Note: the PDK is modified. The flow below ran on IHP SG13G2 with a modified .lib file, in which the cells' delays, pin capacitances and power were randomly rescaled. The results are therefore not those of the original IHP SG13G2. The other PDK files (.lef, .gds, wire RC) are unchanged.

$ cat config.mk
export PLATFORM = ihp-sg13g2
export DESIGN_NAME = type_rule_loader
export DESIGN_NICKNAME = d
export VERILOG_FILES = /design/src/rtl/type_rule_loader.sv
export SDC_FILE = /design/constraint.sdc
export NUM_CORES = 1
export LEC_CHECK = 0
export ABC_CLOCK_PERIOD_IN_PS = 2000
export BUFFER_PORTS_ARGS = -buffer_cell sg13g2_buf_2
export CORE_AREA = 18 18 226 229
export CTS_BUF_LIST = sg13g2_buf_4
export DETAILED_ROUTE_END_ITERATION = 10
export DIE_AREA = 0 0 244 247
export LIB_FILES = /design/modified/sg13g2_stdcell_typ_1p20V_25C.lib
export PLACE_DENSITY_LB_ADDON = 0.12
export SYNTH_ARGS = -nofsm -noshare
export SYNTH_HDL_FRONTEND = slang
export SYNTH_SLANG_ARGS = --single-unit
$ cat constraint.sdc
create_clock -name i_clk -period 2 [get_ports i_clk]
set_clock_uncertainty 0.05 [all_clocks]
set_input_delay 0.1 -clock i_clk [delete_from_list [all_inputs] [get_ports i_clk]]
set_output_delay 0.1 -clock i_clk [all_outputs]
set_load 0.01 [all_outputs]
$ cat src/rtl/type_rule_loader.sv
// rtl/type_rule_loader.sv - assembles word-serial commands into type-lookup rule writes
//
// Purpose: accepts header + payload words over a valid/ready command stream,
// stages a complete type rule, and commits it to the type-lookup stage with a
// single-cycle one-hot write enable (all-ones for CLEAR).
//
// Ports:
//   i_clk, i_rst_n          clock, asynchronous active-low reset
//   i_cfg_valid/i_cfg_data  command word stream (32-bit words)
//   o_cfg_ready             loader accepts a word this cycle
//   o_rule_wren             one-hot rule write pulse, all-ones on CLEAR
//   o_typeRule_*            rule contents to write (valid, data, mask, offsets)
//   o_cfg_done/o_cfg_err    one-cycle command completion / rejection pulses
//
// Optional feature macro: TYPE_RULE_CKSUM_EN adds an XOR trailer word to WRITE
// frames; a trailer mismatch rejects the frame.

module type_rule_loader #(
  parameter int TYPE_NUM         = 4,
  parameter int TYPE_WIDTH       = 8,
  parameter int KEY_FILED_NUM    = 8,
  parameter int KEY_OFFSET_WIDTH = 6,
  parameter int RULE_NUM         = 4,
  parameter int CFG_WIDTH        = 32
) (
  input  logic                                      i_clk,
  input  logic                                      i_rst_n,
  input  logic                                      i_cfg_valid,
  input  logic [CFG_WIDTH-1:0]                      i_cfg_data,
  output logic                                      o_cfg_ready,
  output logic [RULE_NUM-1:0]                       o_rule_wren,
  output logic                                      o_typeRule_valid,
  output logic [TYPE_NUM*TYPE_WIDTH-1:0]            o_typeRule_typeData,
  output logic [TYPE_NUM*TYPE_WIDTH-1:0]            o_typeRule_typeMask,
  output logic [KEY_FILED_NUM*KEY_OFFSET_WIDTH-1:0] o_typeRule_keyOffset,
  output logic                                      o_cfg_done,
  output logic                                      o_cfg_err
);

  localparam int DATA_W = TYPE_NUM * TYPE_WIDTH;
  localparam int OFFS_W = KEY_FILED_NUM * KEY_OFFSET_WIDTH;
  localparam int DW     = (DATA_W + 31) / 32;
  localparam int OW     = (OFFS_W + 31) / 32;
  localparam int MAXW   = (DW > OW) ? DW : OW;
  localparam int CNT_W  = (MAXW > 1) ? $clog2(MAXW) : 1;

  localparam logic [3:0] OP_WRITE = 4'd1;
  localparam logic [3:0] OP_CLEAR = 4'd2;

  typedef enum logic [2:0] {
    S_IDLE, S_DATA, S_MASK, S_OFFS, S_CKSUM, S_COMMIT, S_CLEAR, S_ERR
  } state_t;

  state_t               state, state_n;
  logic [CNT_W-1:0]     cnt, cnt_n;
  logic                 hdr_valid, hdr_valid_n;
  logic [7:0]           hdr_idx, hdr_idx_n;
  logic [DATA_W-1:0]    stg_data, stg_data_n;
  logic [DATA_W-1:0]    stg_mask, stg_mask_n;
  logic [OFFS_W-1:0]    stg_offs, stg_offs_n;
`ifdef TYPE_RULE_CKSUM_EN
  logic [31:0]          cksum, cksum_n;
`endif

  logic                 ready_n;
  logic [RULE_NUM-1:0]  wren_n;
  logic                 rule_valid_n;
  logic [DATA_W-1:0]    rule_data_n, rule_mask_n;
  logic [OFFS_W-1:0]    rule_offs_n;
  logic                 done_n, err_n;

  logic                 xfer;
  logic                 commit_go;
  logic                 sum_ok;
  logic                 idx_ok;

  assign xfer   = i_cfg_valid & o_cfg_ready;
  // Nine-bit compare so RULE_NUM = 256 still works.
  assign idx_ok = ({1'b0, hdr_idx} < 9'(RULE_NUM));

  always_comb begin
    state_n      = state;
    cnt_n        = cnt;
    hdr_valid_n  = hdr_valid;
    hdr_idx_n    = hdr_idx;
    stg_data_n   = stg_data;
    stg_mask_n   = stg_mask;
    stg_offs_n   = stg_offs;
`ifdef TYPE_RULE_CKSUM_EN
    cksum_n      = cksum;
`endif
    wren_n       = '0;
    rule_valid_n = o_typeRule_valid;
    rule_data_n  = o_typeRule_typeData;
    rule_mask_n  = o_typeRule_typeMask;
    rule_offs_n  = o_typeRule_keyOffset;
    done_n       = 1'b0;
    err_n        = 1'b0;
    commit_go    = 1'b0;
    sum_ok       = 1'b1;

    case (state)
      S_IDLE: begin
        if (xfer) begin
          hdr_valid_n = i_cfg_data[8];
          hdr_idx_n   = i_cfg_data[7:0];
          cnt_n       = '0;
`ifdef TYPE_RULE_CKSUM_EN
          cksum_n     = i_cfg_data;
`endif
          case (i_cfg_data[31:28])
            OP_WRITE: state_n = S_DATA;
            OP_CLEAR: begin
              state_n      = S_CLEAR;
              wren_n       = '1;
              rule_valid_n = 1'b0;
              rule_data_n  = '0;
              rule_mask_n  = '0;
              rule_offs_n  = '0;
              done_n       = 1'b1;
            end
            default: begin
              state_n = S_ERR;
              err_n   = 1'b1;
            end
          endcase
        end
      end

      S_DATA: begin
        if (xfer) begin
          // Word k carries flattened bits [32k+31:32k]; bits past the field are dropped.
          for (int b = 0; b < DATA_W; b++)
            if (cnt == CNT_W'(b / 32)) stg_data_n[b] = i_cfg_data[b % 32];
`ifdef TYPE_RULE_CKSUM_EN
          cksum_n = cksum ^ i_cfg_data;
`endif
          if (cnt == CNT_W'(DW - 1)) begin
            cnt_n   = '0;
            state_n = S_MASK;
          end else begin
            cnt_n = cnt + 1'b1;
          end
        end
      end

      S_MASK: begin
        if (xfer) begin
          for (int b = 0; b < DATA_W; b++)
            if (cnt == CNT_W'(b / 32)) stg_mask_n[b] = i_cfg_data[b % 32];
`ifdef TYPE_RULE_CKSUM_EN
          cksum_n = cksum ^ i_cfg_data;
`endif
          if (cnt == CNT_W'(DW - 1)) begin
            cnt_n   = '0;
            state_n = S_OFFS;
          end else begin
            cnt_n = cnt + 1'b1;
          end
        end
      end

      S_OFFS: begin
        if (xfer) begin
          for (int b = 0; b < OFFS_W; b++)
            if (cnt == CNT_W'(b / 32)) stg_offs_n[b] = i_cfg_data[b % 32];
`ifdef TYPE_RULE_CKSUM_EN
          cksum_n = cksum ^ i_cfg_data;
`endif
          if (cnt == CNT_W'(OW - 1)) begin
            cnt_n = '0;
`ifdef TYPE_RULE_CKSUM_EN
            state_n = S_CKSUM;
`else
            state_n   = S_COMMIT;
            commit_go = 1'b1;
`endif
          end else begin
            cnt_n = cnt + 1'b1;
          end
        end
      end

`ifdef TYPE_RULE_CKSUM_EN
      S_CKSUM: begin
        if (xfer) begin
          state_n   = S_COMMIT;
          commit_go = 1'b1;
          sum_ok    = (i_cfg_data == cksum);
        end
      end
`endif

      S_COMMIT, S_CLEAR, S_ERR: state_n = S_IDLE;

      default: state_n = S_IDLE;
    endcase

    // Outputs are loaded on the edge that leaves the last payload word, using
    // the *_n staging values so that word is already merged in.
    if (commit_go) begin
      if (idx_ok && sum_ok) begin
        for (int r = 0; r < RULE_NUM; r++)
          if (hdr_idx == 8'(r)) wren_n[r] = 1'b1;
        rule_valid_n = hdr_valid;
        rule_data_n  = stg_data_n;
        rule_mask_n  = stg_mask_n;
        rule_offs_n  = stg_offs_n;
        done_n       = 1'b1;
      end else begin
        err_n = 1'b1;
      end
    end

    ready_n = (state_n == S_IDLE) || (state_n == S_DATA) || (state_n == S_MASK) ||
              (state_n == S_OFFS) || (state_n == S_CKSUM);
  end

  always_ff @(posedge i_clk or negedge i_rst_n) begin
    if (!i_rst_n) begin
      state                <= S_IDLE;
      cnt                  <= '0;
      hdr_valid            <= 1'b0;
      hdr_idx              <= '0;
      stg_data             <= '0;
      stg_mask             <= '0;
      stg_offs             <= '0;
`ifdef TYPE_RULE_CKSUM_EN
      cksum                <= '0;
`endif
      o_cfg_ready          <= 1'b0;
      o_rule_wren          <= '0;
      o_typeRule_valid     <= 1'b0;
      o_typeRule_typeData  <= '0;
      o_typeRule_typeMask  <= '0;
      o_typeRule_keyOffset <= '0;
      o_cfg_done           <= 1'b0;
      o_cfg_err            <= 1'b0;
    end else begin
      state                <= state_n;
      cnt                  <= cnt_n;
      hdr_valid            <= hdr_valid_n;
      hdr_idx              <= hdr_idx_n;
      stg_data             <= stg_data_n;
      stg_mask             <= stg_mask_n;
      stg_offs             <= stg_offs_n;
`ifdef TYPE_RULE_CKSUM_EN
      cksum                <= cksum_n;
`endif
      o_cfg_ready          <= ready_n;
      o_rule_wren          <= wren_n;
      o_typeRule_valid     <= rule_valid_n;
      o_typeRule_typeData  <= rule_data_n;
      o_typeRule_typeMask  <= rule_mask_n;
      o_typeRule_keyOffset <= rule_offs_n;
      o_cfg_done           <= done_n;
      o_cfg_err            <= err_n;
    end
  end

endmodule

$ cat ihp-sg13g2_excerpts/config.mk
# Excerpt of ihp-sg13g2/config.mk
# The design's config.mk overrides what is set with ?=.
export DONT_USE_CELLS += \
sg13g2_lgcp_1 \
sg13g2_sighold \
sg13g2_slgcp_1 \
sg13g2_dfrbp_2
export MIN_ROUTING_LAYER    ?= Metal2
export MAX_ROUTING_LAYER    ?= Metal5
$ cat ihp-sg13g2_excerpts/tech.lef
# Excerpt of ihp-sg13g2/lef/sg13g2_tech.lef
LAYER Metal2
  TYPE ROUTING ;
  DIRECTION VERTICAL ;
  PITCH 0.48 ;
  WIDTH 0.20 ;
END Metal2
LAYER Metal3
  TYPE ROUTING ;
  DIRECTION HORIZONTAL ;
  PITCH 0.42 ;
  WIDTH 0.20 ;
END Metal3
LAYER Metal4
  TYPE ROUTING ;
  DIRECTION VERTICAL ;
  PITCH 0.48 ;
  WIDTH 0.20 ;
END Metal4
LAYER Metal5
  TYPE ROUTING ;
  DIRECTION HORIZONTAL ;
  PITCH 0.42 ;
  WIDTH 0.20 ;
END Metal5
# Excerpt of ihp-sg13g2/lef/sg13g2_stdcell.lef
SITE CoreSite
  CLASS CORE ;
  SIZE 0.48 BY 3.78 ;
END CoreSite
$ cat ihp-sg13g2_excerpts/setRC.tcl
# Excerpt of ihp-sg13g2/setRC.tcl
# kohm/um and pF/um, for estimates until the routed wires are extracted.
set_layer_rc -layer Metal2 -resistance 2.53519E-03 -capacitance 1.69121E-04
set_layer_rc -layer Metal3 -resistance 1.54329E-03 -capacitance 1.82832E-04
set_layer_rc -layer Metal4 -resistance 6.31424E-04 -capacitance 1.66454E-04
set_layer_rc -layer Metal5 -resistance 6.84051E-04 -capacitance 8.57431E-05
set_wire_rc -signal -resistance 2.07259E-03 -capacitance 1.73072E-04
set_wire_rc -clock -resistance 2.48603E-03 -capacitance 1.44812E-04
$ cat ihp-sg13g2_excerpts/modified/cells.lib
/* Modified .lib (not the original IHP SG13G2 values) */
/* An excerpt, not the whole library; the values are the modified ones that the flow read. It holds,
   for a selection of cell families, the type with the most total area after synthesis (run 1). Some
   cells of the worst setup path after synthesis (run 1) are included. Some of that path's arcs have
   their delay table, with only the index points near the path's slews and loads. Of an arc's
   conditions, only those that set its delay on the path are kept. Further tables are examples, with
   their first few index points only. Everything else is left out. */
/* /design/modified/sg13g2_stdcell_typ_1p20V_25C.lib (modified) */
library (sg13g2_stdcell_typ_1p20V_25C) {
  delay_model : table_lookup;
  capacitive_load_unit (1,pf);
  leakage_power_unit : "1pW";
  time_unit : "1ns";
  voltage_unit : "1V";
  input_threshold_pct_fall : 50;
  input_threshold_pct_rise : 50;
  nom_voltage : 1.2;
  output_threshold_pct_fall : 50;
  output_threshold_pct_rise : 50;
  slew_lower_threshold_pct_fall : 20;
  slew_lower_threshold_pct_rise : 20;
  slew_upper_threshold_pct_fall : 80;
  slew_upper_threshold_pct_rise : 80;
  power_lut_template (POWER_7x7ds1) {
    variable_1 : input_transition_time;
    variable_2 : total_output_net_capacitance;
  }
  lu_table_template (TIMING_DELAY_7x7ds1) {
    variable_1 : input_net_transition;
    variable_2 : total_output_net_capacitance;
  }
  power_lut_template (passive_POWER_7x1ds1) {
    variable_1 : input_transition_time;
  }
  cell (sg13g2_a21o_1) {
    area : 12.7008;
    pin (X) {
      direction : "output";
      function : "((A1*A2)+B1)";
      max_capacitance : 0.3;
      timing () {
        related_pin : "A2";
        timing_sense : positive_unate;
        timing_type : combinational;
        when : "!B1";
        cell_fall (TIMING_DELAY_7x7ds1) {
          index_1 ("0.0186, 0.0966, 0.174");
          index_2 ("0.001, 0.0234");
          values ( \
            "0.0904977, 0.14853", \
            "0.118624, 0.177248", \
            "0.138198, 0.19806" \
          );
        }
      }
    }
    pin (A1) {
      direction : "input";
      capacitance : 0.00282628;
      rise_capacitance : 0.00281838;
      fall_capacitance : 0.0028342;
    }
    pin (A2) {
      direction : "input";
      capacitance : 0.00291963;
      rise_capacitance : 0.00296545;
      fall_capacitance : 0.00287381;
    }
    pin (B1) {
      direction : "input";
      capacitance : 0.0027369;
      rise_capacitance : 0.0028038;
      fall_capacitance : 0.00267;
    }
  }
  cell (sg13g2_a221oi_1) {
    area : 14.5152;
    cell_leakage_power : 142.07;
    pin (Y) {
      direction : "output";
      function : "!((A1*A2)+(B1*B2)+C1)";
      max_capacitance : 0.3;
      internal_power () {
        related_pin : "C1";
        rise_power (POWER_7x7ds1) {
          index_1 ("0.0186, 0.0966, 0.174");
          index_2 ("0.001, 0.0234, 0.039");
          values ( \
            "0.00569111, 0.00616827, 0.00616986", \
            "0.0054723, 0.00580332, 0.00585614", \
            "0.00567784, 0.00581088, 0.00576527" \
          );
        }
      }
    }
    pin (A1) {
      direction : "input";
      capacitance : 0.00308521;
      rise_capacitance : 0.0030589;
      fall_capacitance : 0.00311152;
    }
    pin (A2) {
      direction : "input";
      capacitance : 0.00312257;
      rise_capacitance : 0.00317279;
      fall_capacitance : 0.00307236;
    }
    pin (B1) {
      direction : "input";
      capacitance : 0.00304151;
      rise_capacitance : 0.00303286;
      fall_capacitance : 0.00305016;
    }
    pin (B2) {
      direction : "input";
      capacitance : 0.00314141;
      rise_capacitance : 0.00320866;
      fall_capacitance : 0.00307418;
    }
    pin (C1) {
      direction : "input";
      capacitance : 0.00297014;
      rise_capacitance : 0.0030507;
      fall_capacitance : 0.00288957;
    }
  }
  cell (sg13g2_and2_1) {
    area : 9.072;
    cell_leakage_power : 116.969;
    pin (X) {
      direction : "output";
      function : "(A*B)";
      max_capacitance : 0.3;
      timing () {
        related_pin : "A";
        timing_sense : positive_unate;
        timing_type : combinational;
        cell_rise (TIMING_DELAY_7x7ds1) {
          index_1 ("0.0186, 0.0966");
          index_2 ("0.001, 0.0234");
          values ( \
            "0.0609937, 0.124275", \
            "0.0906082, 0.154785" \
          );
        }
      }
    }
    pin (A) {
      direction : "input";
      capacitance : 0.00333075;
      rise_capacitance : 0.00333312;
      fall_capacitance : 0.00332837;
    }
    pin (B) {
      direction : "input";
      capacitance : 0.00332232;
      rise_capacitance : 0.00339224;
      fall_capacitance : 0.00325239;
    }
  }
  cell (sg13g2_buf_16) {
    area : 45.36;
    pin (X) {
      direction : "output";
      function : "A";
      max_capacitance : 4.8;
      timing () {
        related_pin : "A";
        timing_sense : positive_unate;
        timing_type : combinational;
        cell_fall (TIMING_DELAY_7x7ds1) {
          index_1 ("0.0186, 0.0966, 0.174");
          index_2 ("0.001, 0.3744");
          values ( \
            "0.0574418, 0.1179", \
            "0.0911429, 0.152778", \
            "0.113519, 0.177012" \
          );
        }
      }
    }
    pin (A) {
      direction : "input";
      capacitance : 0.0153449;
      rise_capacitance : 0.0156022;
      fall_capacitance : 0.0150876;
    }
  }
  cell (sg13g2_buf_8) {
    area : 23.5872;
    cell_leakage_power : 630.348;
    pin (X) {
      direction : "output";
      function : "A";
      max_capacitance : 2.4;
      timing () {
        related_pin : "A";
        timing_sense : positive_unate;
        timing_type : combinational;
        cell_fall (TIMING_DELAY_7x7ds1) {
          index_1 ("0.0186, 0.0966, 0.174");
          index_2 ("0.001, 0.1872");
          values ( \
            "0.0573671, 0.117011", \
            "0.0911802, 0.151925", \
            "0.113693, 0.176407" \
          );
        }
      }
    }
    pin (A) {
      direction : "input";
      capacitance : 0.0077092;
      rise_capacitance : 0.00783797;
      fall_capacitance : 0.00758045;
    }
  }
  cell (sg13g2_dfrbpq_1) {
    area : 48.9888;
    cell_leakage_power : 280.784;
    pin (Q) {
      direction : "output";
      function : "IQ";
      max_capacitance : 0.3;
      timing () {
        related_pin : "CLK";
        timing_sense : non_unate;
        timing_type : rising_edge;
        cell_rise (TIMING_DELAY_7x7ds1) {
          index_1 ("0.0186, 0.0966, 0.174");
          index_2 ("0.001, 0.0234");
          values ( \
            "0.176633, 0.250358", \
            "0.219088, 0.293463", \
            "0.248094, 0.322332" \
          );
        }
      }
    }
    pin (CLK) {
      direction : "input";
      capacitance : 0.00307434;
      rise_capacitance : 0.00329598;
      fall_capacitance : 0.00281577;
      internal_power () {
        rise_power (passive_POWER_7x1ds1) {
          index_1 ("0.0186, 0.0966");
          values ( \
            "0.0161283, 0.0155643" \
          );
        }
      }
    }
    pin (D) {
      direction : "input";
      capacitance : 0.00157578;
      rise_capacitance : 0.00156458;
      fall_capacitance : 0.00158699;
    }
    pin (RESET_B) {
      direction : "input";
      capacitance : 0.00564619;
      rise_capacitance : 0.00565721;
      fall_capacitance : 0.005637;
    }
    ff (IQ,IQN) {
      clear : "RESET_B'";
      clocked_on : "CLK";
      next_state : "D";
    }
  }
  cell (sg13g2_inv_1) {
    area : 5.4432;
    cell_leakage_power : 39.062;
    pin (Y) {
      direction : "output";
      function : "!(A)";
      max_capacitance : 0.3;
      timing () {
        related_pin : "A";
        timing_sense : negative_unate;
        timing_type : combinational;
        cell_rise (TIMING_DELAY_7x7ds1) {
          index_1 ("0.0186, 0.0966");
          index_2 ("0.001, 0.0234, 0.039");
          values ( \
            "0.0168631, 0.0696155, 0.105072", \
            "0.0326634, 0.104451, 0.14132" \
          );
        }
      }
    }
    pin (A) {
      direction : "input";
      capacitance : 0.00298215;
      rise_capacitance : 0.00303597;
      fall_capacitance : 0.00292834;
    }
  }
  cell (sg13g2_mux2_1) {
    area : 18.144;
    cell_leakage_power : 125.633;
    pin (X) {
      direction : "output";
      function : "(!S*A0)+(S*A1)";
      max_capacitance : 0.3;
      timing () {
        related_pin : "S";
        timing_sense : positive_unate;
        timing_type : combinational;
        when : "(!A0 * A1)";
        cell_fall (TIMING_DELAY_7x7ds1) {
          index_1 ("0.0186, 0.0966, 0.174");
          index_2 ("0.001, 0.0234");
          values ( \
            "0.0974079, 0.156693", \
            "0.124848, 0.184338", \
            "0.144619, 0.20532" \
          );
        }
      }
      internal_power () {
        related_pin : "S";
        rise_power (POWER_7x7ds1) {
          index_1 ("0.0186, 0.0966, 0.174");
          index_2 ("0.001, 0.0234, 0.039");
          values ( \
            "0.00925831, 0.00964652, 0.00967457", \
            "0.00916514, 0.00953366, 0.00959323", \
            "0.00913331, 0.00942962, 0.00949246" \
          );
        }
      }
    }
    pin (A0) {
      direction : "input";
      capacitance : 0.00342008;
      rise_capacitance : 0.0034723;
      fall_capacitance : 0.00336784;
    }
    pin (A1) {
      direction : "input";
      capacitance : 0.00354807;
      rise_capacitance : 0.00360009;
      fall_capacitance : 0.00349605;
    }
    pin (S) {
      direction : "input";
      capacitance : 0.00621188;
      rise_capacitance : 0.00626881;
      fall_capacitance : 0.00615496;
    }
  }
  cell (sg13g2_nand2_1) {
    area : 7.2576;
    cell_leakage_power : 60.1217;
    pin (Y) {
      direction : "output";
      function : "!(A*B)";
      max_capacitance : 0.3;
    }
    pin (A) {
      direction : "input";
      capacitance : 0.0032611;
      rise_capacitance : 0.00330823;
      fall_capacitance : 0.00321397;
    }
    pin (B) {
      direction : "input";
      capacitance : 0.00336528;
      rise_capacitance : 0.00349851;
      fall_capacitance : 0.00323203;
    }
  }
  cell (sg13g2_nand3_1) {
    area : 9.072;
    pin (Y) {
      direction : "output";
      function : "!(A*B*C)";
      max_capacitance : 0.3;
      timing () {
        related_pin : "C";
        timing_sense : negative_unate;
        timing_type : combinational;
        cell_fall (TIMING_DELAY_7x7ds1) {
          index_1 ("0.0966, 0.174");
          index_2 ("0.001, 0.0234");
          values ( \
            "0.0663143, 0.17901", \
            "0.0799112, 0.200146" \
          );
        }
      }
    }
    pin (A) {
      direction : "input";
      capacitance : 0.00325414;
      rise_capacitance : 0.00329479;
      fall_capacitance : 0.00321349;
    }
    pin (B) {
      direction : "input";
      capacitance : 0.00340072;
      rise_capacitance : 0.00351985;
      fall_capacitance : 0.0032816;
    }
    pin (C) {
      direction : "input";
      capacitance : 0.00336646;
      rise_capacitance : 0.00350328;
      fall_capacitance : 0.00322964;
    }
  }
  cell (sg13g2_nor4_1) {
    area : 10.8864;
    cell_leakage_power : 70.8309;
    pin (Y) {
      direction : "output";
      function : "!(A+B+C+D)";
      max_capacitance : 0.3;
      timing () {
        related_pin : "A";
        timing_sense : negative_unate;
        timing_type : combinational;
        cell_rise (TIMING_DELAY_7x7ds1) {
          index_1 ("0.0186, 0.0966, 0.174");
          index_2 ("0.001, 0.0234, 0.039");
          values ( \
            "0.108918, 0.359646, 0.532012", \
            "0.132691, 0.384153, 0.556955", \
            "0.148531, 0.402303, 0.575447" \
          );
        }
      }
    }
    pin (A) {
      direction : "input";
      capacitance : 0.00277768;
      rise_capacitance : 0.00274573;
      fall_capacitance : 0.00280961;
    }
    pin (B) {
      direction : "input";
      capacitance : 0.00279279;
      rise_capacitance : 0.0027843;
      fall_capacitance : 0.00280127;
    }
    pin (C) {
      direction : "input";
      capacitance : 0.00276427;
      rise_capacitance : 0.00277714;
      fall_capacitance : 0.00275139;
    }
    pin (D) {
      direction : "input";
      capacitance : 0.00263431;
      rise_capacitance : 0.00271975;
      fall_capacitance : 0.00254888;
    }
  }
  cell (sg13g2_o21ai_1) {
    area : 9.072;
    cell_leakage_power : 100.046;
    pin (Y) {
      direction : "output";
      function : "!((A1+A2)*B1)";
      max_capacitance : 0.3;
      timing () {
        related_pin : "A1";
        timing_sense : negative_unate;
        timing_type : combinational;
        cell_rise (TIMING_DELAY_7x7ds1) {
          index_1 ("0.0186, 0.0966, 0.174");
          index_2 ("0.001, 0.0234, 0.039");
          values ( \
            "0.062831, 0.210209, 0.311125", \
            "0.0896274, 0.24067, 0.341852", \
            "0.107051, 0.266739, 0.368291" \
          );
        }
      }
    }
    pin (A1) {
      direction : "input";
      capacitance : 0.00310183;
      rise_capacitance : 0.00318705;
      fall_capacitance : 0.00301661;
    }
    pin (A2) {
      direction : "input";
      capacitance : 0.00307335;
      rise_capacitance : 0.00324534;
      fall_capacitance : 0.00290137;
    }
    pin (B1) {
      direction : "input";
      capacitance : 0.00295286;
      rise_capacitance : 0.00303565;
      fall_capacitance : 0.00287007;
    }
  }
  cell (sg13g2_or2_1) {
    area : 9.072;
    cell_leakage_power : 94.2139;
    pin (X) {
      direction : "output";
      function : "(A+B)";
      max_capacitance : 0.3;
    }
    pin (A) {
      direction : "input";
      capacitance : 0.00214781;
      rise_capacitance : 0.00213959;
      fall_capacitance : 0.00215603;
    }
    pin (B) {
      direction : "input";
      capacitance : 0.00199849;
      rise_capacitance : 0.0020436;
      fall_capacitance : 0.00195338;
    }
  }
  cell (sg13g2_or4_1) {
    area : 14.5152;
    pin (X) {
      direction : "output";
      function : "(A+B+C+D)";
      max_capacitance : 0.3;
      timing () {
        related_pin : "D";
        timing_sense : positive_unate;
        timing_type : combinational;
        cell_fall (TIMING_DELAY_7x7ds1) {
          index_1 ("0.0966, 0.174");
          index_2 ("0.001, 0.0234, 0.039");
          values ( \
            "0.173239, 0.263798, 0.306975", \
            "0.19817, 0.289144, 0.332638" \
          );
        }
      }
    }
    pin (A) {
      direction : "input";
      capacitance : 0.00225143;
      rise_capacitance : 0.00226289;
      fall_capacitance : 0.00223997;
    }
    pin (B) {
      direction : "input";
      capacitance : 0.00217252;
      rise_capacitance : 0.00220306;
      fall_capacitance : 0.00214199;
    }
    pin (C) {
      direction : "input";
      capacitance : 0.00214402;
      rise_capacitance : 0.00218837;
      fall_capacitance : 0.00209968;
    }
    pin (D) {
      direction : "input";
      capacitance : 0.00207259;
      rise_capacitance : 0.00216332;
      fall_capacitance : 0.00198187;
    }
  }
}
The following results are with the modified .lib, not the original.
# Use of the excerpt's cells after synthesis (run 1)
[synth_cell_usage] lib_cell="dfrbpq_1" n=229 area_um2=11218.4
[synth_cell_usage] lib_cell="mux2_1" n=119 area_um2=2159.1
[synth_cell_usage] lib_cell="a221oi_1" n=97 area_um2=1408.0
[synth_cell_usage] lib_cell="a21o_1" n=64 area_um2=812.9
[synth_cell_usage] lib_cell="inv_1" n=149 area_um2=811.0
[synth_cell_usage] lib_cell="buf_8" n=31 area_um2=731.2
[synth_cell_usage] lib_cell="nor4_1" n=32 area_um2=348.4
[synth_cell_usage] lib_cell="or2_1" n=33 area_um2=299.4
[synth_cell_usage] lib_cell="buf_16" n=3 area_um2=136.1
[synth_cell_usage] lib_cell="o21ai_1" n=11 area_um2=99.8
[synth_cell_usage] lib_cell="nand2_1" n=8 area_um2=58.1
[synth_cell_usage] lib_cell="and2_1" n=4 area_um2=36.3
[synth_cell_usage] lib_cell="nand3_1" n=2 area_um2=18.1
[synth_cell_usage] lib_cell="or4_1" n=1 area_um2=14.5
[synth_cell_usage] lib_cell="other types (14)" n=94 area_um2=972.5
[synth_cell_usage] lib_cell="total" n=877 area_um2=19123.8

# Worst setup path after synthesis (run 1), arc by arc
# OpenSTA, ideal clock, no wires.
[synth_path_start] path_type="register -> register" launch_clk_at_ns=0.0000
[synth_arcs] lib_cell="dfrbpq_1" arc="CLK->Q" edge_in_out="rise->rise" input_transition_ns=0.0000 load_pF=0.0204 cell_delay_ns=0.2302 t_out_ns=0.2302
[synth_arcs] lib_cell="nand3_1" arc="C->Y" edge_in_out="rise->fall" input_transition_ns=0.1035 load_pF=0.0124 cell_delay_ns=0.1253 t_out_ns=0.3555
[synth_arcs] lib_cell="or4_1" arc="D->X" edge_in_out="fall->fall" input_transition_ns=0.1054 load_pF=0.0076 cell_delay_ns=0.2027 t_out_ns=0.5582
[synth_arcs] lib_cell="buf_8" arc="A->X" edge_in_out="fall->fall" input_transition_ns=0.0592 load_pF=0.0576 cell_delay_ns=0.0932 t_out_ns=0.6514
[synth_arcs] lib_cell="buf_16" arc="A->X" edge_in_out="fall->fall" input_transition_ns=0.0346 load_pF=0.0616 cell_delay_ns=0.0742 t_out_ns=0.7256
[synth_arcs] lib_cell="mux2_1" arc="S->X" edge_in_out="fall->fall" input_transition_ns=0.0254 load_pF=0.0045 cell_delay_ns=0.1090 t_out_ns=0.8346
[synth_arcs] lib_cell="a21o_1" arc="A2->X" edge_in_out="fall->fall" input_transition_ns=0.0355 load_pF=0.0016 cell_delay_ns=0.0981 t_out_ns=0.9327
[synth_capture] arrival_time_ns=0.9327 required_ns=1.8162 path_slack_ns=0.8836

The following results are with the modified .lib, not the original.
==> run metrics, run 1 <==
outcome=finished, final reports clean; most frequent cells in the layout=dfrbpq_1, buf_2, buf_1; PortBufs=154; GRT Resource Usage Total=around 8.6%; routed length per instance=approximately 32 um; Hold Vio Cnt, Final=0; share of the synthesized area in the top cell type=between 50% and 60%; commonest non-fill, non-tap cell in the layout=dfrbpq_1; cts bufs inserted=55; CP arrival=around 1.8 ns; post-CTS sizing=0; Initial Util=approximately 44%; Main synth FF type=dfrbpq_1; Final Non-Filler Cells=~1200; Synth Register Bits=between 200 and 250; CP most frequent cell=buf_1; Ports=155; Vias per Instance=6.16; fin worst setup slack=around 0.38 ns; Cell Rows=55; drt drc=0; core area=approximately 43000 um2; Metal3 WL=between 15000 and 20000 um; Fin Hold WS=0.0976 ns; Mapped Nets=approximately 900; Pre-antenna DRT Iters=5; Max-cap violations=0; Post-DP Area=between 20000 and 25000 um2; crit path launch type=flip-flop; cell taking the most area after synthesis=dfrbpq_1; via count=around 7500; CP endpoint kind=flip-flop; top post-synthesis cells by area=dfrbpq_1, mux2_1, a221oi_1, a21o_1, inv_1; synthesized area per cell=21.8 um2; hpwl dp=29400 um; initial antenna violation count=0; class of the worst hold path=in -> async; RSZ-0062 raised after global routing=no; Pwr Density=between 900 and 1000 nW/um2; synthesized cell area=~19000 um2; GPL Wtd Cong=between 0.5 and 0.6; WL Metal4=roughly 800 um; clk slew on worst S/H paths=approximately 0.040 ns; max-fanout violation count=0; first-pass GRT wire length=59800 um; fin nets=~1200; yosys warns=1; sequential area share after synthesis=roughly 59%; Placed Instances=about 1100; Sw Ratio=between 10% and 20%; Final Cycle Share=81.2%; f_max=616 MHz; minimum clock period=about 1.6 ns; maximum number of pins on one net before global-route repair=9; Worst path top cell family by delay=buffers and inverters; worst-path cell chain=nand3_1 > nor3_2 > buf_1 > buf_1 > buf_1 > a221oi_1 > a21o_1; Yosys cell types=28; Sink Count=229; actual slew at the worst max-slew pin=roughly 0.31 ns; Finished Cell Area=around 22000 um2; drt total wl=approximately 39000 um; initial DRC count=between 400 and 500; relative slew slack=~90%; Syn-to-layout area delta=15.4%; remaining antenna violation count=0; latest clock arrival within the worst-skew pair=~0.33 ns; CP max FO=8; Reg power frac=between 60% and 70%; proportion of layout cells with a drive suffix above 1=21.4%; clock power share=13.7%; Pleak=approximately 850 nW; CTS tree=done; Util after Layout=slightly above 50%; setup TNS=0 ns; Setup-failing EPs final=0; combinational power share=21.1%; diode count=0; Max VDD drop=about 0.0079 V; die width=between 200 and 250 um; maximum root-to-sink buffer count=3; full die area=around 60000 um2; die height=about 250 um; synthesized instance count=877; critical path's slowest cell=nor3_2; Slew Limit Fails=0; Overflow after GRT=0; Post-Place Worst Slack=0.391 ns; Worst EP required=2.16 ns; Total Power=around 21 mW; Pint=17.6 mW; CP max stage delay=around 0.27 ns; H-tree depth=3; vias in the first global route=8193; Setup Crit Path Kind=reg -> reg; Tap Count=0; WP buf/inv=3; Metal2 Routed Length=~20000 um; clock root buffer master=buf_4; Psw=3.91 mW
[worst paths after layout]
check,cells after the start,endpoint,slack (ns),start
max,7,o_typeRule_typeData[10],0.38,state[0]
min,2,stg_mask[18],0.1,i_rst_n
max reg2reg,7,o_typeRule_typeData[10],0.38,state[0]
min reg2reg,1,o_rule_wren[0],0.27,hdr_idx[1]
max in group asynchronous,4,o_typeRule_keyOffset[43],1.21,i_rst_n
min in group i_clk,3,stg_offs[24],0.26,i_cfg_data[24]
[cell usage after synthesis, types with 16 or more instances]
library cell,number
a21o_1,64
a21oi_1,20
a221oi_1,97
buf_1,25
buf_2,16
buf_4,17
buf_8,31
dfrbpq_1,229
inv_1,149
mux2_1,119
nor4_1,32
or2_1,33
[power by group through the flow]
| stage | Combinational (mW) | Sequential, mW | Clock [mW] |
|---|---|---|---|
| 6_report | 4.53 | 14.0 | 2.94 |
| 5_1_grt | 5.00 | 14.2 | 3.17 |
| 4_1_cts | 4.61 | 14.0 | 2.97 |
| 3_5_place_dp | 4.52 | 14.1 | 0 |
| 3_3_place_gp | 4.52 | 14.1 | 0 |
| 2_1_floorplan | 2.81 | 14.2 | 0 |
[state kept, by name, indices dropped and copies added, names as in the netlist, 3 cells and up]
name and flops:
o_typeRule_keyOffset 48, o_typeRule_typeData 32, o_typeRule_typeMask 32, stg_data 32, stg_mask 32, stg_offs 32, hdr_idx 8, o_rule_wren 4
state 3
[routing by layer]
layer / GRT usage (%) / share of wire [%] / vias to the layer above
Metal1: - / - / 3927
Metal2: 20.4 / 52 / 3491
Metal3: 14.3 / 46 / 112
Metal4: 0.206 / 2.1 / 0
Metal5: 0 / 0 / -
[cell type report]
class | count | area, um2
Fill cell | 2421 | 21000
Sequential cell | 229 | 11200
Multi-Input combinational cell | 406 | 5650
Timing Repair Buffer | 353 | 3200
Clock buffer | 78 | 1130
Inverter | 150 | 818
Clock inverter | 6 | 47.2
[cells by family after synthesis]
logic type / Yosys count / synth area share, %
flip-flops: 229 / 58.7
multiplexers: 121 / 11.5
buffers and inverters: 242 / 11.8
AND/OR/NAND/NOR: 93 / 4.94
AO/OA/AOI/OAI: 192 / 13.1
[repair_timing]
action,4_1_cts,5_1_grt
hold endpoints to repair,125,0
setup buffers,0,0
hold buffers,33,0
(Power assumes the default switching activity.)
==> run 2, diff against run 1 <==
ABC_AREA = 1   (was not set)
ABC_CLOCK_PERIOD_IN_PS = 1510   (was 2000)
CORE_AREA = 18 18 218 221   (was 18 18 226 229)
DIE_AREA = 0 0 236 239   (was 0 0 244 247)
clock period = 1.51 ns   (was 2 ns; I/O delays follow)
The following results are with the modified .lib, not the original.
==> run metrics, run 2 <==
Final Cycle Share=87.5% (+6.3 points); Reg area=11200 um2 (unchanged); most frequent cells in the layout=nand2_1, dfrbpq_1, nand3_1; maximum number of pins on one net before global-route repair=9 (unchanged); PortBufs=154 (unchanged); setup TNS=0 ns (unchanged); Tap Count=0 (unchanged); class of the worst hold path=in -> async; relative slew slack=89.9% (+2.2 points); Worst EP required=1.66 ns (-0.50 ns); CTS tree=done; vias in the first global route=8221 (+0.34%); clock root buffer master=buf_4; clk slew on worst S/H paths=0.04 ns (about the same); Cell Rows=53 (-3.6%); Sink Count=229 (unchanged); f_max=757 MHz (+23%); post-CTS sizing=0 (unchanged); outcome=finished, final reports clean; Yosys cell types=18 (-36%); Commonest cells post-synth=nand2_1, dfrbpq_1, nand3_1; maximum root-to-sink buffer count=3 (unchanged); Mapped Nets=1042 (+14%); fin nets=1373 (+12%); Slew Limit Fails=0 (unchanged); first-pass GRT wire length=58600 um (-2.1%); Finished Cell Area=21000 um2 (-5.0%); via count=7754 (+3.0%); yosys warns=1 (unchanged); crit path launch type=flip-flop; actual slew at the worst max-slew pin=0.253 ns (-0.0551 ns); Initial Util=44.2% (-0.17 points); die height=239 um (-3.2%); share of the synthesized area in the top cell type=63.5% (+4.8 points); Overflow after GRT=0 (unchanged); Max VDD drop=0.0272 V (+250%); Simple-Gate Fraction of Synth Area=30.2% (+25 points); mux cell area share after synthesis=0% (-11 points); max FFs per register=48 (unchanged); Pre-antenna DRT Iters=4 (-1); cts bufs inserted=55 (unchanged); post-synthesis xor/xnor area fraction=0% (unchanged); FILL cells=2316 (-4.3%); Compound-Gate Fraction of Synth Area=0.770% (-12 points); CP max FO=8 (unchanged); Setup-failing EPs final=0 (unchanged); Setup Crit Path Kind=reg -> reg; Max-cap violations=0 (unchanged); Vias per Instance=5.75 (-6.7%); reg-to-reg slack, setup=0.19 ns (-0.19 ns); RSZ-0062 raised after global routing=no; full die area=56400 um2 (-6.4%); CP arrival=1.47 ns (-0.32 ns); GPL Wtd Cong=0.516 (-0.48%); sequential area share after synthesis=63.5% (+4.8 points); GRT Resource Usage Total=8.95% (+0.36 points); Pleak=763 nW (-10%); synthesized area per cell=17.6 um2 (-19%); commonest non-fill, non-tap cell in the layout=nand2_1; Pwr Density=1090 nW/um2 (+12%); Post-DP Area=19500 um2 (-4.4%); drt total wl=38500 um (-1.8%); synthesized cell area=17700 um2 (-7.6%); Post-CTS Hold Fix Bufs=33 (unchanged); hpwl dp=29900 um (+1.6%); synthesized instance count=1007 (+15%); max-fanout violation count=0 (unchanged); Main synth FF type=dfrbpq_1; top post-synthesis cells by area=dfrbpq_1, nand2_1, nand3_1, buf_2, buf_8; Hold Vio Cnt, Final=0 (unchanged); most frequent cell after synthesis=nand2_1; CP endpoint kind=flip-flop; Syn-to-layout area delta=18.6%; Synth Register Bits=229 (unchanged); post-CTS setup buffer count=0 (unchanged); latest clock arrival within the worst-skew pair=0.33 ns (about the same); cell taking the most area after synthesis=dfrbpq_1; Ports=155 (unchanged); die width=236 um (-3.3%); minimum clock period=1.32 ns (-0.303 ns); initial antenna violation count=0 (unchanged); initial DRC count=379 (-18%); drt drc=0 (unchanged); largest family of logic cells by synthesized area=simple AND/OR/NAND/NOR gates; diode count=0 (unchanged); routed length per instance=28.6 um (-11%); area of the multi-input gates=5470 um2 (-3.1%); worst-case reg-to-reg path depth=9 (+2); proportion of layout cells with a drive suffix above 1=19.3% (-2.2 points); H-tree depth=3 (unchanged); core area=40000 um2 (-7.2%); Top reg by flops=o_typeRule_keyOffset; remaining antenna violation count=0 (unchanged)
[run 2: cell types whose count changed after synthesis, sizes merged, moves of 4 or more]
cell / before / now
nor4: 34 / 0
and2: 4 / 0
mux2: 121 / 0
buf: 92 / 71
o21ai: 11 / 15
nor2: 4 / 9
or2: 34 / 0
a21oi: 20 / 0
nand2b: 1 / 8
a221oi: 97 / 0
nand3: 2 / 212
nand2: 8 / 443
a21o: 64 / 0
inv: 150 / 16
[run 2: per-stage QoR]
step | worst slack (ns) | utilization [%] | hold WS (ns) | power (mW) | instances
2_1_floorplan | 0.535 | - | 0.120 | 18.3 | 1007
3_3_place_gp | 0.242 | 48.6 | 0.224 | 19.4 | 1248
3_5_place_dp | 0.207 | 48.6 | 0.224 | 19.5 | 1248
4_1_cts | 0.183 | 52.4 | 0.0361 | 22.9 | 1349
5_1_grt | 0.0624 | 52.4 | 0.00874 | 23.6 | 1349
6_report | 0.189 | 52.4 | 0.0520 | 22.8 | 1349
[run 2: final timing paths]
check / start / endpoint
setup / recovery: o_cfg_ready / o_typeRule_keyOffset[8]
hold / removal: i_rst_n / o_typeRule_keyOffset[20]
setup reg to reg: o_cfg_ready / o_typeRule_keyOffset[8]
hold reg to reg: stg_offs[14] / stg_offs[14]
max in group asynchronous: i_rst_n / o_typeRule_typeMask[6]
min in group i_clk: i_cfg_data[20] / stg_data[20]
[run 2: final cells by class]
type | instances | share of cell area (%)
Timing Repair Buffer | 345 | 15.3
Clock buffer | 66 | 4.57
Inverter | 16 | 0.441
Clock inverter | 2 | 0.0692
Multi-Input combinational cell | 691 | 26.1
Sequential cell | 229 | 53.5
[run 2: power breakdown]
| group | internal, mW | switching, mW |
|---|---|---|
| combinational | 1.34 | 1.94 |
| clock | 1.94 | 1.51 |
| sequential | 15.7 | 0.431 |
[run 2: cell families after synthesis]
family                 count (synthesis)
AO/OA/AOI/OAI                         15
buffers and inverters                 87
flip-flops                           229
AND/OR/NAND/NOR                      676
[run 2: worst max-delay path: stages (launching register included)]
cell and delay, ns:
dfrbpq_1 0.24, nand2_1 0.07, nor2_1 0.07, buf_1 0.17
buf_1 0.18, buf_1 0.19, nand3_1 0.10, nand2_1 0.05
nand2_1 0.04, nand2_1 0.03
[run 2: metal layers]
| metal | routed length, um | vias up | GRT usage, % |
|---|---|---|---|
| Metal5 | 14 | - | 0 |
| Metal4 | 636 | 3 | 0 |
| Metal3 | 16800 | 90 | 14.4 |
| Metal2 | 21000 | 3544 | 22.1 |
| Metal1 | - | 4117 | - |
==> run 3, diff against run 2 <==
PLACE_DENSITY = 0.78   (was not set)
PLACE_DENSITY_LB_ADDON = not set   (was 0.12)
The following results are with the modified .lib, not the original.
==> run metrics, run 3 (synthesized netlist as in run 2, its figures left out) <==
remaining antenna violation count=0 (unchanged); FILL cells=2206 (-4.7%); Top reg by flops=o_typeRule_keyOffset; Reg area=11200 um2 (unchanged); GPL Wtd Cong=0.531 (+2.9%); drt total wl=37400 um (-2.9%); commonest non-fill, non-tap cell in the layout=nand2_1; CP arrival=1.51 ns (+0.04 ns); latest clock arrival within the worst-skew pair=0.34 ns (about the same); CP max FO=8 (unchanged); CP endpoint kind=flip-flop; initial DRC count=426 (+12%); Setup-failing EPs final=0 (unchanged); Fin Hold WS=0.0347 ns (-0.0173 ns); Ports=155 (unchanged); die width=236 um (unchanged); core area=40000 um2 (unchanged); cts bufs inserted=54 (-1.8%); maximum number of pins on one net before global-route repair=9 (unchanged); GR peak layer=Metal2; Overflow after GRT=0 (unchanged); initial antenna violation count=0 (unchanged); PortBufs=154 (unchanged); hpwl dp=28400 um (-5.1%); Pint=19.3 mW (+2.0%); GR Metal2 Demand/Resource=20.6% (-1.5 points); Metal4 Use GR=0.121% (+0.12 points); Pwr Density=1110 nW/um2 (+1.5%); Worst EP required=1.66 ns (about the same); CTS tree=done; Syn-to-layout area delta=19.6%; via count=7932 (+2.3%); Max VDD drop=0.0240 V (-12%); H-tree depth=3 (unchanged); maximum root-to-sink buffer count=3 (unchanged); Vias per Instance=5.80 (+0.95%); Sw Ratio=17.3% (+0.26 points); outcome=finished, final reports clean; clk slew on worst S/H paths=0.04 ns (about the same); most frequent cells in the layout=nand2_1, dfrbpq_1, nand3_1; fin nets=1375 (+0.15%); routed length per instance=27.3 um (-4.2%); Reg power frac=68.9% (-1.6 points); first-pass GRT wire length=56900 um (-2.8%); post-CTS setup buffer count=0 (unchanged); Setup Crit Path Kind=reg -> reg; area of the multi-input gates=5470 um2 (unchanged); Pleak=769 nW (+0.77%); GRT Resource Usage Total=8.54% (-0.41 points); clock root buffer master=buf_4; combinational power share=14.5% (about the same); minimum clock period=1.36 ns (+0.0435 ns); diode count=0 (unchanged); Tap Count=0 (unchanged); crit path launch type=flip-flop; relative slew slack=90.0% (+0.095 points); vias in the first global route=8248 (+0.33%); die height=239 um (unchanged); Initial Util=44.2% (unchanged); Max-cap violations=0 (unchanged); max-fanout violation count=0 (unchanged); full die area=56400 um2 (unchanged); Hold Vio Cnt, Final=0 (unchanged); clock power share=16.6% (+1.5 points); Sink Count=229 (unchanged); proportion of layout cells with a drive suffix above 1=19.4% (+0.11 points); RSZ-0062 raised after global routing=no; setup TNS=0 ns (unchanged); class of the worst hold path=in -> async; Cell Rows=53 (unchanged); Final Cycle Share=90.4% (+2.9 points); Pre-antenna DRT Iters=4 (unchanged); max FFs per register=48 (unchanged); actual slew at the worst max-slew pin=0.250 ns (-0.00239 ns); Slew Limit Fails=0 (unchanged); f_max=733 MHz (-3.2%); global-route Metal3 utilization=14.0% (-0.36 points); Psw=4.04 mW (+3.9%); drt drc=0 (unchanged)
-- run 3: worst max-delay path, stage by stage (launching register included) --
cell,delay [ns]
dfrbpq_1,0.24
nand3_1,0.15
nor2_2,0.11
nand2_2,0.13
buf_1,0.16
buf_1,0.14
buf_1,0.15
nand3_1,0.05
nand2_1,0.05
-- run 3: worst paths after layout --
check	from	end	slack [ns]	depth (start not counted)
min	i_rst_n	stg_offs[14]	0.03	2
max	state[1]	o_typeRule_typeData[26]	0.15	8
min reg2reg	o_typeRule_keyOffset[41]	o_typeRule_keyOffset[41]	0.26	2
min in group i_clk	i_cfg_data[11]	o_typeRule_keyOffset[43]	0.23	4
max reg2reg	state[1]	o_typeRule_typeData[26]	0.15	8
max in group asynchronous	i_rst_n	o_typeRule_keyOffset[0]	0.89	4
-- run 3: cell type report --
| class | count | area share, % |
|---|---|---|
| Timing Repair Buffer | 348 | 15.1 |
| Multi-Input combinational cell | 691 | 25.9 |
| Clock inverter | 4 | 0.137 |
| Inverter | 16 | 0.438 |
| Sequential cell | 229 | 53.0 |
| Clock buffer | 79 | 5.42 |
-- run 3: power by group through the flow --
stage / Sequential (mW) / Clock [mW] / Combinational (mW)
2_1_floorplan: 16.2 / 0 / 2.04
3_3_place_gp: 16.2 / 0 / 3.23
3_5_place_dp: 16.3 / 0 / 3.32
4_1_cts: 16.1 / 3.91 / 3.41
5_1_grt: 16.2 / 4.15 / 3.79
6_report: 16.1 / 3.89 / 3.39
-- run 3: per-layer routing --
layer,wire length (um),up-vias,share of wire (%)
Metal1,-,4132,-
Metal2,19700,3644,53
Metal3,16700,156,45
Metal4,964,0,2.6
Metal5,0,-,0
-- run 3: what timing repair did --
item | 4_1_cts | 5_1_grt
hold buffers | 33 | 0
endpoints found under the hold margin | 216 | 0
resized for setup | 0 | 1
endpoints found under the setup margin | 0 | 1
-- run 3: through the flow --
step | instance area, um2 | setup WS [ns] | std cells | util, % | power (mW)
final | 21100 | 0.145 | 1367 | 52.9 | 23.4
after global routing | 21100 | 0.0288 | 1367 | 52.9 | 24.1
after CTS | 21100 | 0.125 | 1367 | 52.9 | 23.4
after detailed placement | 19400 | 0.143 | 1251 | 48.6 | 19.6
after global placement | 19400 | 0.235 | 1251 | 48.6 | 19.4
after floorplan | 17700 | 0.535 | 1007 | - | 18.3
